<file path="config.mk">
export PLATFORM = ihp-sg13g2
export DESIGN_NAME = memory_card_flat
export DESIGN_NICKNAME = d
export VERILOG_FILES = /design/src/rtl/memory_card_if.sv /design/src/rtl/memory_card.sv /design/src/flat_wrapper.sv
export SDC_FILE = /design/constraint.sdc
export NUM_CORES = 2
export LEC_CHECK = 0
export BUFFER_PORTS_ARGS = -buffer_cell sg13g2_buf_1
export CORE_AREA = 25 25 597 600
export CTS_CLUSTER_DIAMETER = 200
export DETAILED_ROUTE_END_ITERATION = 8
export DIE_AREA = 0 0 622 625
export GPL_TIMING_DRIVEN = 1
export PLACE_DENSITY = 0.81
export SETUP_SLACK_MARGIN = 0.5
export SYNTH_ARGS = -nofsm -noshare
export SYNTH_HDL_FRONTEND = slang
export SYNTH_SLANG_ARGS = --single-unit
</file>
<file path="constraint.sdc">
create_clock -name clk -period 1.6 [get_ports clk]
set_clock_uncertainty 0.05 [all_clocks]
set_input_delay 0.32 -clock clk [delete_from_list [all_inputs] [get_ports clk]]
set_output_delay 0.32 -clock clk [all_outputs]
set_load 0.02 [all_outputs]
</file>
<file path="src/rtl/memory_card_if.sv">
`default_nettype none
// ============================================================================
//  Module      : memory_card_if
//  Description : Control-bus memory handshake bundle. The control card is the
//                master (drives address, write data and the two requests);
//                the memory card is the slave (drives read data, bus enable,
//                acknowledges and the write-protect error pulse).
//  Revision    : 1.0  initial release
// ============================================================================
interface memory_card_if #(
    parameter int DATAWIDTH = 8
);
    logic [DATAWIDTH-1:0] address;
    logic [DATAWIDTH-1:0] data_in;
    logic [DATAWIDTH-1:0] data_out;
    logic                 data_oe;
    logic                 rd_req;
    logic                 wr_req;
    logic                 rd_ready;
    logic                 wr_done;
    logic                 wp_err;

    modport master (
        output address,
        output data_in,
        output rd_req,
        output wr_req,
        input  data_out,
        input  data_oe,
        input  rd_ready,
        input  wr_done,
        input  wp_err
    );

    modport slave (
        input  address,
        input  data_in,
        input  rd_req,
        input  wr_req,
        output data_out,
        output data_oe,
        output rd_ready,
        output wr_done,
        output wp_err
    );
endinterface
`default_nettype wire

</file>
<file path="src/rtl/memory_card.sv">
`default_nettype none
// ============================================================================
//  Module      : memory_card
//  Description : Responder end of the control-bus memory handshake. A
//                single-port synchronous RAM served through a 4-phase
//                rd_req/rd_ready and wr_req/wr_done handshake with a fixed
//                number of programmable wait states. All outputs are
//                registered on posedge so they are stable for a control card
//                sampling on negedge.
//  Options     : define MEMCARD_WPROT_EN to make addresses below ROM_TOP
//                read-only (writes are acknowledged but dropped, wp_err
//                pulses for one cycle).
//  Revision    : 1.0  initial release
// ============================================================================
module memory_card #(
    parameter int          DATAWIDTH   = 8,
    parameter int          ADDRWIDTH   = 8,
    parameter int          WAIT_CYCLES = 2,
    parameter int unsigned ROM_TOP     = 32'h10
) (
    input  wire logic      clk,
    input  wire logic      rst,
    memory_card_if.slave   bus
);

    localparam int         c_DEPTH     = 2 ** ADDRWIDTH;
    localparam logic [3:0] c_WAIT_LAST = 4'(WAIT_CYCLES);

    typedef enum logic [2:0] {
        IDLE    = 3'd0,
        RD_WAIT = 3'd1,
        RD_ACK  = 3'd2,
        WR_WAIT = 3'd3,
        WR_ACK  = 3'd4
    } state_t;

    state_t                 state_q,    state_d;
    logic [3:0]             cnt_q,      cnt_d;
    logic [DATAWIDTH-1:0]   addr_q,     addr_d;
    logic [DATAWIDTH-1:0]   wdata_q,    wdata_d;
    logic [DATAWIDTH-1:0]   dout_q,     dout_d;
    logic                   rd_ready_q, rd_ready_d;
    logic                   wr_done_q,  wr_done_d;
    logic                   oe_q,       oe_d;
    logic                   wp_err_q,   wp_err_d;

    logic [DATAWIDTH-1:0]   mem [c_DEPTH];
    logic [ADDRWIDTH-1:0]   w_index;
    logic [DATAWIDTH-1:0]   w_rd_word;
    logic                   w_mem_we;
    logic                   w_prot;

    // Upper address bits are dropped, so addresses alias modulo the depth.
    assign w_index   = addr_q[ADDRWIDTH-1:0];
    assign w_rd_word = mem[w_index];

`ifdef MEMCARD_WPROT_EN
    localparam logic [DATAWIDTH-1:0] c_ROM_TOP = DATAWIDTH'(ROM_TOP);

    // Protection is judged on the full latched bus address, not the RAM index.
    assign w_prot     = (addr_q < c_ROM_TOP);
    assign bus.wp_err = wp_err_q;
`else
    logic w_unused_cfg;

    assign w_prot       = 1'b0;
    assign bus.wp_err   = 1'b0;
    assign w_unused_cfg = ^{addr_q, wp_err_q, (ROM_TOP != 32'd0)};
`endif

    assign bus.data_out = dout_q;
    assign bus.data_oe  = oe_q;
    assign bus.rd_ready = rd_ready_q;
    assign bus.wr_done  = wr_done_q;

    // Handshake state and all registered outputs; RAM is deliberately not here.
    always_ff @(posedge clk or posedge rst) begin
        if (rst) begin
            state_q    <= IDLE;
            cnt_q      <= 4'd0;
            addr_q     <= '0;
            wdata_q    <= '0;
            dout_q     <= '0;
            rd_ready_q <= 1'b0;
            wr_done_q  <= 1'b0;
            oe_q       <= 1'b0;
            wp_err_q   <= 1'b0;
        end else begin
            state_q    <= state_d;
            cnt_q      <= cnt_d;
            addr_q     <= addr_d;
            wdata_q    <= wdata_d;
            dout_q     <= dout_d;
            rd_ready_q <= rd_ready_d;
            wr_done_q  <= wr_done_d;
            oe_q       <= oe_d;
            wp_err_q   <= wp_err_d;
        end
    end

    // Next-state logic: accept in IDLE, count wait states, acknowledge, release.
    always_comb begin
        state_d    = state_q;
        cnt_d      = cnt_q;
        addr_d     = addr_q;
        wdata_d    = wdata_q;
        dout_d     = dout_q;
        rd_ready_d = rd_ready_q;
        wr_done_d  = wr_done_q;
        oe_d       = oe_q;
        wp_err_d   = 1'b0;
        w_mem_we   = 1'b0;

        unique case (state_q)
            IDLE: begin
                // Write has priority when both requests are raised together.
                if (bus.wr_req) begin
                    state_d = WR_WAIT;
                    addr_d  = bus.address;
                    wdata_d = bus.data_in;
                    cnt_d   = 4'd0;
                end else if (bus.rd_req) begin
                    state_d = RD_WAIT;
                    addr_d  = bus.address;
                    cnt_d   = 4'd0;
                end
            end

            RD_WAIT: begin
                // A withdrawn request abandons the transfer without an ack.
                if (!bus.rd_req) begin
                    state_d = IDLE;
                end else if (cnt_q == c_WAIT_LAST) begin
                    dout_d     = w_rd_word;
                    rd_ready_d = 1'b1;
                    oe_d       = 1'b1;
                    state_d    = RD_ACK;
                end else begin
                    cnt_d = cnt_q + 4'd1;
                end
            end

            WR_WAIT: begin
                if (!bus.wr_req) begin
                    state_d = IDLE;
                end else if (cnt_q == c_WAIT_LAST) begin
                    // Protected writes still complete the handshake.
                    wr_done_d = 1'b1;
                    state_d   = WR_ACK;
                    if (w_prot) begin
                        wp_err_d = 1'b1;
                    end else begin
                        w_mem_we = 1'b1;
                    end
                end else begin
                    cnt_d = cnt_q + 4'd1;
                end
            end

            RD_ACK: begin
                if (!bus.rd_req) begin
                    dout_d     = '0;
                    rd_ready_d = 1'b0;
                    oe_d       = 1'b0;
                    state_d    = IDLE;
                end
            end

            WR_ACK: begin
                if (!bus.wr_req) begin
                    wr_done_d = 1'b0;
                    state_d   = IDLE;
                end
            end

            default: begin
                state_d = IDLE;
            end
        endcase
    end

    // RAM write port; the enable comes from the reset state register, so a
    // reset during WR_WAIT can never leave a partial write behind.
    always_ff @(posedge clk) begin
        if (w_mem_we) begin
            mem[w_index] <= wdata_q;
        end
    end

endmodule
`default_nettype wire

</file>
<file path="src/flat_wrapper.sv">
// flat-port wrapper written by rule: the top's interface ports become plain ports
module memory_card_flat 
#(
    parameter int          DATAWIDTH   = 8,
    parameter int          ADDRWIDTH   = 8,
    parameter int          WAIT_CYCLES = 2,
    parameter int unsigned ROM_TOP     = 32'h10
)
  (clk, rst, bus_address, bus_data_in, bus_rd_req, bus_wr_req, bus_data_out, bus_data_oe, bus_rd_ready, bus_wr_done, bus_wp_err);
  memory_card_if #(.DATAWIDTH(DATAWIDTH)) bus_i ();
  input  wire logic clk;
  input  wire logic rst;
  input wire logic [$bits(bus_i.address)-1:0] bus_address;
  input wire logic [$bits(bus_i.data_in)-1:0] bus_data_in;
  input wire logic [$bits(bus_i.rd_req)-1:0] bus_rd_req;
  input wire logic [$bits(bus_i.wr_req)-1:0] bus_wr_req;
  output wire logic [$bits(bus_i.data_out)-1:0] bus_data_out;
  output wire logic [$bits(bus_i.data_oe)-1:0] bus_data_oe;
  output wire logic [$bits(bus_i.rd_ready)-1:0] bus_rd_ready;
  output wire logic [$bits(bus_i.wr_done)-1:0] bus_wr_done;
  output wire logic [$bits(bus_i.wp_err)-1:0] bus_wp_err;
  assign bus_i.address = bus_address;
  assign bus_i.data_in = bus_data_in;
  assign bus_i.rd_req = bus_rd_req;
  assign bus_i.wr_req = bus_wr_req;
  assign bus_data_out = bus_i.data_out;
  assign bus_data_oe = bus_i.data_oe;
  assign bus_rd_ready = bus_i.rd_ready;
  assign bus_wr_done = bus_i.wr_done;
  assign bus_wp_err = bus_i.wp_err;
  memory_card #(.DATAWIDTH(DATAWIDTH), .ADDRWIDTH(ADDRWIDTH), .WAIT_CYCLES(WAIT_CYCLES), .ROM_TOP(ROM_TOP)) u_core (.clk(clk), .rst(rst), .bus(bus_i));
endmodule
</file>
<file path="ihp-sg13g2_excerpts/config.mk">
# From ihp-sg13g2/config.mk (excerpt)
# The design's config.mk overrides what is set with ?=.
export DONT_USE_CELLS += \
sg13g2_lgcp_1 \
sg13g2_sighold \
sg13g2_slgcp_1 \
sg13g2_dfrbp_2
export IO_PLACER_V ?= Metal2
export IO_PLACER_H ?= Metal3
export MIN_ROUTING_LAYER    ?= Metal2
export MAX_ROUTING_LAYER    ?= Metal5
</file>
<file path="ihp-sg13g2_excerpts/tech.lef">
# From ihp-sg13g2/lef/sg13g2_tech.lef (excerpt)
LAYER Metal2
  TYPE ROUTING ;
  DIRECTION VERTICAL ;
  PITCH 0.48 ;
  WIDTH 0.20 ;
END Metal2
LAYER Metal3
  TYPE ROUTING ;
  DIRECTION HORIZONTAL ;
  PITCH 0.42 ;
  WIDTH 0.20 ;
END Metal3
LAYER Metal4
  TYPE ROUTING ;
  DIRECTION VERTICAL ;
  PITCH 0.48 ;
  WIDTH 0.20 ;
END Metal4
LAYER Metal5
  TYPE ROUTING ;
  DIRECTION HORIZONTAL ;
  PITCH 0.42 ;
  WIDTH 0.20 ;
END Metal5
# From ihp-sg13g2/lef/sg13g2_stdcell.lef (excerpt)
SITE CoreSite
  CLASS CORE ;
  SIZE 0.48 BY 3.78 ;
END CoreSite
</file>
<file path="ihp-sg13g2_excerpts/setRC.tcl">
# From ihp-sg13g2/setRC.tcl (excerpt)
# Resistance in kohm and capacitance in pF, per um of wire. Final timing uses extracted values instead.
set_layer_rc -layer Metal2 -resistance 2.53519E-03 -capacitance 1.69121E-04
set_layer_rc -layer Metal3 -resistance 1.54329E-03 -capacitance 1.82832E-04
set_layer_rc -layer Metal4 -resistance 6.31424E-04 -capacitance 1.66454E-04
set_layer_rc -layer Metal5 -resistance 6.84051E-04 -capacitance 8.57431E-05
set_wire_rc -signal -resistance 2.07259E-03 -capacitance 1.73072E-04
set_wire_rc -clock -resistance 2.48603E-03 -capacitance 1.44812E-04
</file>
<file path="ihp-sg13g2_excerpts/cells.lib">
/* An excerpt, not the whole library; the values are those that the flow read. It holds, for a
   selection of cell families, the type with the most instances after synthesis. It also covers part
   of the worst setup path after layout. Delay tables are given for some arcs of that path. Where
   several tables fit an arc's edges, the slowest sets its delay; tables that set no delay on this
   path are left out. Further tables are examples, with their first few index points only.
   Everything else is left out. */
/* ihp-sg13g2/lib/sg13g2_stdcell_typ_1p20V_25C.lib */
library (sg13g2_stdcell_typ_1p20V_25C) {
  delay_model : table_lookup;
  capacitive_load_unit (1,pf);
  leakage_power_unit : "1pW";
  time_unit : "1ns";
  voltage_unit : "1V";
  nom_temperature : 25;
  nom_voltage : 1.2;
  operating_conditions (sg13g2_stdcell_typ_1p20V_25C) {
    process : 1;
    temperature : 25;
    voltage : 1.2;
  }
  power_lut_template (POWER_7x7ds1) {
    variable_1 : input_transition_time;
    variable_2 : total_output_net_capacitance;
  }
  lu_table_template (TIMING_DELAY_7x7ds1) {
    variable_1 : input_net_transition;
    variable_2 : total_output_net_capacitance;
  }
  power_lut_template (passive_POWER_7x1ds1) {
    variable_1 : input_transition_time;
  }
  cell (sg13g2_buf_1) {
    area : 7.2576;
    cell_leakage_power : 110.317;
    pin (X) {
      direction : "output";
      function : "A";
    }
    pin (A) {
      direction : "input";
      capacitance : 0.00226339;
      rise_capacitance : 0.00229273;
      fall_capacitance : 0.00223405;
    }
  }
  cell (sg13g2_dfrbpq_1) {
    area : 48.9888;
    cell_leakage_power : 510.516;
    pin (Q) {
      direction : "output";
      function : "IQ";
    }
    pin (CLK) {
      direction : "input";
      capacitance : 0.00276968;
      rise_capacitance : 0.00296935;
      fall_capacitance : 0.00253673;
      internal_power () {
        rise_power (passive_POWER_7x1ds1) {
          index_1 ("0.0186, 0.0966, 0.174");
          values ( \
            "0.0110468, 0.0106605, 0.0106869" \
          );
        }
      }
    }
    pin (D) {
      direction : "input";
      capacitance : 0.00141962;
      rise_capacitance : 0.00140953;
      fall_capacitance : 0.00142972;
    }
    pin (RESET_B) {
      direction : "input";
      capacitance : 0.00508666;
      rise_capacitance : 0.00509659;
      fall_capacitance : 0.00507838;
    }
    ff (IQ,IQN) {
      clear : "RESET_B'";
      clocked_on : "CLK";
      next_state : "D";
    }
  }
  cell (sg13g2_dfrbpq_2) {
    area : 50.8032;
    pin (Q) {
      direction : "output";
      function : "IQ";
      timing () {
        related_pin : "CLK";
        timing_sense : non_unate;
        timing_type : rising_edge;
        cell_fall (TIMING_DELAY_7x7ds1) {
          index_1 ("0.0186, 0.0966, 0.174, 0.3294, 0.6408, 1.263, 2.5074");
          index_2 ("0.001, 0.0468, 0.078, 0.1296, 0.216, 0.36, 0.6");
          values ( \
            "0.166796, 0.229169, 0.264228, 0.321604, 0.417295, 0.576601, 0.841756", \
            "0.204373, 0.266674, 0.301771, 0.359087, 0.454836, 0.614001, 0.879566", \
            "0.229688, 0.291984, 0.327085, 0.384473, 0.480137, 0.639458, 0.904642", \
            "0.266348, 0.328652, 0.363775, 0.42114, 0.516847, 0.676008, 0.941281", \
            "0.317347, 0.379652, 0.414753, 0.472102, 0.567793, 0.727, 0.992259", \
            "0.386113, 0.448498, 0.483598, 0.540978, 0.636648, 0.795895, 1.06114", \
            "0.47277, 0.535037, 0.570129, 0.627507, 0.723248, 0.882508, 1.14765" \
          );
        }
      }
    }
    pin (CLK) {
      direction : "input";
      capacitance : 0.00277906;
      rise_capacitance : 0.00297907;
      fall_capacitance : 0.00254571;
    }
    pin (D) {
      direction : "input";
      capacitance : 0.00142328;
      rise_capacitance : 0.00141333;
      fall_capacitance : 0.00143324;
    }
    pin (RESET_B) {
      direction : "input";
      capacitance : 0.00513072;
      rise_capacitance : 0.00514108;
      fall_capacitance : 0.00512209;
    }
    ff (IQ,IQN) {
      clear : "RESET_B'";
      clocked_on : "CLK";
      next_state : "D";
    }
  }
  cell (sg13g2_mux2_1) {
    area : 18.144;
    cell_leakage_power : 246.339;
    pin (X) {
      direction : "output";
      function : "(!S*A0)+(S*A1)";
      internal_power () {
        related_pin : "S";
        rise_power (POWER_7x7ds1) {
          index_1 ("0.0186, 0.0966");
          index_2 ("0.001, 0.0234, 0.039");
          values ( \
            "0.00907677, 0.00945737, 0.00948487", \
            "0.00898543, 0.00934673, 0.00940513" \
          );
        }
      }
    }
    pin (A0) {
      direction : "input";
      capacitance : 0.00278055;
      rise_capacitance : 0.00282301;
      fall_capacitance : 0.00273808;
    }
    pin (A1) {
      direction : "input";
      capacitance : 0.00288461;
      rise_capacitance : 0.0029269;
      fall_capacitance : 0.00284232;
    }
    pin (S) {
      direction : "input";
      capacitance : 0.00505031;
      rise_capacitance : 0.00509659;
      fall_capacitance : 0.00500403;
    }
  }
  cell (sg13g2_mux4_1) {
    area : 38.1024;
    pin (X) {
      direction : "output";
      function : "(A0*(!S0*!S1))+(A1*(S0*!S1))+(A2*(!S0*S1))+(A3*(S0*S1))";
      timing () {
        related_pin : "S0";
        timing_sense : negative_unate;
        timing_type : combinational;
        when : "(A2 * !A3 * S1)";
        cell_rise (TIMING_DELAY_7x7ds1) {
          index_1 ("0.0186, 0.0966, 0.174, 0.3294, 0.6408, 1.263, 2.5074");
          index_2 ("0.001, 0.0234, 0.039, 0.0648, 0.108, 0.18, 0.3");
          values ( \
            "0.175779, 0.256402, 0.301511, 0.373926, 0.494211, 0.694209, 1.02728", \
            "0.21308, 0.294029, 0.338883, 0.411314, 0.532334, 0.731548, 1.06431", \
            "0.238237, 0.318773, 0.363891, 0.436381, 0.556708, 0.756573, 1.09035", \
            "0.275811, 0.356416, 0.401294, 0.473722, 0.594029, 0.793962, 1.12679", \
            "0.329027, 0.40965, 0.454814, 0.527097, 0.647316, 0.847113, 1.1798", \
            "0.400326, 0.482234, 0.526959, 0.59931, 0.719753, 0.919616, 1.25221", \
            "0.490342, 0.573973, 0.618512, 0.691125, 0.811876, 1.01172, 1.34459" \
          );
        }
      }
    }
    pin (A0) {
      direction : "input";
      capacitance : 0.0027824;
      rise_capacitance : 0.00282588;
      fall_capacitance : 0.00273892;
    }
    pin (A1) {
      direction : "input";
      capacitance : 0.00275974;
      rise_capacitance : 0.00280055;
      fall_capacitance : 0.00271894;
    }
    pin (A2) {
      direction : "input";
      capacitance : 0.00278105;
      rise_capacitance : 0.0028228;
      fall_capacitance : 0.0027393;
    }
    pin (A3) {
      direction : "input";
      capacitance : 0.00284281;
      rise_capacitance : 0.00288339;
      fall_capacitance : 0.00280222;
    }
    pin (S0) {
      direction : "input";
      capacitance : 0.00824878;
      rise_capacitance : 0.00983066;
      fall_capacitance : 0.0066669;
    }
    pin (S1) {
      direction : "input";
      capacitance : 0.00501805;
      rise_capacitance : 0.0050733;
      fall_capacitance : 0.0049628;
    }
  }
}
</file>
======== The excerpt's cells in the synthesized netlist ========
cells by type
  library cell      number  total area (sq um)
  mux2_1            2,154   39,082.2
  dfrbpq_1          2,081   101,945.7
  mux4_1            467     17,793.8
  buf_1             256     1,857.9
  other types (34)  1,746   21,806.3
  all cells         6,704   182,485.9

======== Worst setup path after layout, arc by arc ========
With extracted wires. A load is pins plus wire; the timer also models wire resistance, so a delay can differ from the table's value at that load.
launch
  path kind ............................... reg-to-reg
  launch clock arrival .................... 0.4658 ns
arcs
  library cell  pins      transitions   input wire delay (ns)  input transition (ns)  fanout  output load (pF)  arc delay (ns)  output arrival (ns)
  dfrbpq_2      CLK -> Q  rise -> fall  0.0000                 0.0240                 4       0.0547            0.2401          0.7059
  buf_16        A -> X    fall -> fall  0.0007                 0.0927                 6       0.1069            0.1146          0.8212
  buf_8         A -> X    fall -> fall  0.0037                 0.0377                 1       0.0205            0.0790          0.9039
  buf_16        A -> X    fall -> fall  0.0003                 0.0236                 2       0.0342            0.0712          0.9754
  buf_16        A -> X    fall -> fall  0.0012                 0.0223                 5       0.0533            0.0737          1.0503
  buf_16        A -> X    fall -> fall  0.0021                 0.0256                 5       0.0730            0.0784          1.1308
  buf_8         A -> X    fall -> fall  0.0017                 0.0289                 3       0.0270            0.0770          1.2095
  mux4_1        S0 -> X   fall -> rise  0.0003                 0.0254                 1       0.0238            0.2605          1.4704
  o21ai_1       A1 -> Y   rise -> fall  0.0009                 0.1121                 1       0.0177            0.1554          1.6267
  a22oi_1       B1 -> Y   fall -> rise  0.0005                 0.1248                 1       0.0098            0.1512          1.7784
  buf_8         A -> X    rise -> rise  0.0001                 0.1283                 1       0.0337            0.1165          1.8950
  nand4_1       B -> Y    rise -> fall  0.0018                 0.0341                 1       0.0177            0.2100          2.1067
  nand4_1       D -> Y    fall -> rise  0.0005                 0.2254                 1       0.0067            0.1226          2.2298
  nand2b_1      B -> Y    rise -> fall  0.0001                 0.0880                 1       0.0214            0.1543          2.3841
  o21ai_1       A2 -> Y   fall -> rise  0.0006                 0.1378                 1       0.0056            0.1344          2.5191
end of the path
  arrival ................................. 2.5191 ns
  required time ........................... 1.8622 ns
  path slack .............................. -0.6570 ns

==> results.ini <==
[worst_setup_path]
critPathArrivalTime_ns=2.52
path_buf_inv=7
r2r-start=u_core.addr_q[1]$_DFFE_PP0P_
cp.depth=14
cpPeakStageDelay_ns=0.26
critPathSlowestCell=mux4_1
r2r_cells=14
critical_path_class=flip-flop to flip-flop
path_cells=buf_16 > buf_8 > buf_16 > buf_16 > buf_16 > buf_8 > mux4_1 > o21ai_1 > a22oi_1 > buf_8 > nand4_1 > nand4_1 > nand2b_1 > o21ai_1
rrSetupSlack_ns=-0.66
path_delay_family=buffers and inverters
end_kind=flip-flop
crit_end=u_core.bus.data_out[3]$_DFFE_PP0P_
path_common_cell=buf_16
crit_fanout=6
worstPathRequired_ns=1.86
start_kind=flip-flop
r2r_end=u_core.bus.data_out[3]$_DFFE_PP0P_
critPathLaunch=u_core.addr_q[1]$_DFFE_PP0P_

[timing]
slew_viol_final=0
setup_violations=2056
min_period_ns=2.26
finalWorstSetupSlack_ns=-0.657
max_slew_margin=0.795
tightest_slew_ns=0.514
max_freq_mhz=443
drv_fanout=1
timing.final.crit_share=1.41
hold_viol_final=0
rsz0062_at_grt=yes

[yosys]
yosysUniqueCellTypes=38
syn_area_sq_mm=0.182
synth_seq_area_share=0.559
ys_warn_count=1
avgSynthCellArea_sq_um=27.2
ys_ff_latch=2081
synthCells=6704

[routing]
wl_metal3_um=178000
routedLengthmetal2_um=215000
drtIter0Drc=4733
routed_wl_um=418000
first_pass_iters=5
route.metal4.wl_um=25000
ant_nets=0
via_per_inst=6.57
wl_per_cell_um=41.6
post-route-drc-count=0
vias=65991

[power_and_ir_drop]
vdd_drop_max_mv=57.6
p_leak_nw=8310
switching_share=0.239
comb_power_share=0.290
power_mw=171
p_clk_frac=0.287
seq_power_share=0.423
powerDensity_mw_per_mm2=752
switching_power_mw=40.8
intPower_mw=130

[global_routing]
track_usage=0.134
antenna_found_initial=4
grt_overflow=0
grt_pass1_vias=68276
grt_max_degree=17
use_metal4=0.0110
grt_pass1_wl_um=593000
top_usage_layer=Metal2
grtUsagemetal3=0.208
grtUsagemetal2=0.328

[status]
violations=max-fanout violations, negative setup slack
status=finished, violations left

[cts]
h-tree-depth=6
insertion_delay_ns=0.47
clockBufferDepth=4
cts.sinks=2081
cts_inserted_buffers=342
cts-root-buf=buf_16
cts.clk_slew.worst_paths_ns=0.03
cts_tree=done

[layout]
finalInstanceArea_sq_mm=0.227
drive_above_1_share=0.164
syn2layout_area_growth_pct=24.5
final_util=0.697
fin_cells=10047
final_nets=10051

[hold_path]
hold_path_class=input port to flip-flop

[floorplan]
initial_core_util=0.560
ioPinCount=32
tap-cell-count=0
dieArea_sq_mm=0.389
coreArea_sq_mm=0.326
die_x_um=622
die_h_um=625
row_count=151

[placed_design]
dp_cells=9573
io_buffers=30
gp_congestion=0.523
dp_hpwl_um=306000
dp_slack_ns=-0.843
placed_area_sq_mm=0.208

[run]
maxCapViolations=0

how the worst min path moves through the flow:
| stage | start | to | slack (ns) | depth (start not counted) |
|---|---|---|---|---|
| CTS | bus_wr_req | u_core.state_q[1]$_DFFE_PP0P_ | -0.03 | 6 |
| finish | bus_address[5] | u_core.addr_q[5]$_DFFE_PP0P_ | 0.16 | 2 |
| detailed placement | u_core.bus.data_out[0]$_DFFE_PP0P_ | u_core.bus.data_out[0]$_DFFE_PP0P_ | 0.23 | 2 |
| global route | bus_wr_req | u_core.state_q[1]$_DFFE_PP0P_ | 0.05 | 6 |
| floorplan | u_core.cnt_q[3]$_DFFE_PP0P_ | u_core.cnt_q[3]$_DFFE_PP0P_ | 0.21 | 1 |
| global placement | u_core.bus.data_out[0]$_DFFE_PP0P_ | u_core.bus.data_out[0]$_DFFE_PP0P_ | 0.22 | 2 |
what timing repair did:
item                                    CTS  global route
setup endpoints to repair              2088          2091
endpoints found under the hold margin    16             0
pin swaps                                78            76
cloned                                    0             0
hold buffers                             15             0
gates resized for setup                 162            62
setup buffers                            64            35
power groups by stage:
stage / Clock, mW / Sequential, mW / Combinational, mW
after global routing: 50.6 / 72.3 / 51.3
after detailed placement: 0 / 72.8 / 45.6
after global placement: 0 / 72.8 / 45.1
after floorplan: 0 / 72.6 / 30.5
final: 49.0 / 72.3 / 49.6
after CTS: 48.7 / 72.3 / 47.9
registers in the layout, indices dropped and copies added, names as in the netlist:
name,cells
u_core.mem,2048
u_core.state_q,3
u_core.bus.wr_done,1
u_core.bus.data_oe,1
u_core.addr_q,8
u_core.cnt_q,4
u_core.wdata_q,8
u_core.bus.data_out,8
area by class of cell:
| type | count | area, sq um |
|---|---|---|
| antenna | 1 | 5.44 |
| clock buffer | 358 | 16200 |
| clock inverter | 1 | 5.44 |
| fill | 12286 | 98700 |
| inverter | 15 | 105 |
| multi-input combinational | 3783 | 68400 |
| sequential | 2081 | 102000 |
| tie | 2049 | 14900 |
| timing repair buffer | 1759 | 25800 |
cells in the final DEF, fill, tap and decap left out, types with 18 or more instances in the layout:
cell      netlist  final
a21oi_1        35     34
a221oi_1       44     44
a22oi_1       122    122
and2_1         29     28
buf_1         256    709
buf_16         19    438
buf_2          73    282
buf_4         242    187
buf_8         233    486
dfrbpq_1     2081   2078
mux2_1       2154   2141
mux4_1        467    467
nand2_1        87     74
nand2_2         9     22
nand2b_1      179    174
nand3_1       109    109
nand4_1        44     44
nor2_1        117     80
nor2_2        146    183
nor3_1         22     18
o21ai_1       154    154
tiehi           1   2048
synth_stat cells:
library cell  number  area [sq um]
inv_4              1          10.9
and2_1            29           263
nor4_2             5           109
a221oi_1          44           639
buf_2             73           662
or2_1             15           136
buf_8            233          5500
nand3_1          109           989
tiehi              1          7.26
a21o_1             9           114
inv_1              9          49.0
nand3b_1           1          12.7
nor2_1           117           849
buf_4            242          3510
nand2_2            9          98.0
nand2b_2           1          14.5
a22oi_1          122          1320
a21oi_1           35           318
nand2_1           87           631
o21ai_1          154          1400
mux2_1          2154         39100
buf_1            256          1860
and4_1             5          72.6
nor2_2           146          1590
nor4_1             9          98.0
mux4_1           467         17800
inv_2              5          36.3
dfrbpq_1        2081        102000
nor3_2             1          16.3
or3_1              1          12.7
buf_16            19           862
nor2b_1           14           127
tielo              1          7.26
nand4_1           44           479
nor2b_2            2          25.4
and3_1             2          25.4
nand2b_1         179          1620
nor3_1            22           200
metal layers:
metal / vias to the layer above / part of all wire
Metal2: 32139 / 0.51
Metal1: 31269 / -
Metal5: - / 0.0026
Metal4: 66 / 0.060
Metal3: 2517 / 0.42
cells by family after synthesis:
| kind of cell | synth area share |
|---|---|
| AOI/OAI and AO/OA | 0.0208 |
| buffers and inverters | 0.0684 |
| DFF | 0.559 |
| muxes | 0.312 |
| other | 0.0000795 |
| and+or+nand+nor | 0.0404 |
metrics by stage:
step | setup TNS, ns | hold WS [ns]
2_1_floorplan | 0 | 0.211
3_3_place_gp | -367.07 | 0.224
3_5_place_dp | -415.39 | 0.230
4_1_cts | -374.55 | -0.0281
5_1_grt | -552.49 | 0.0500
6_report | -419.23 | 0.158
(Power assumes the default switching activity.)
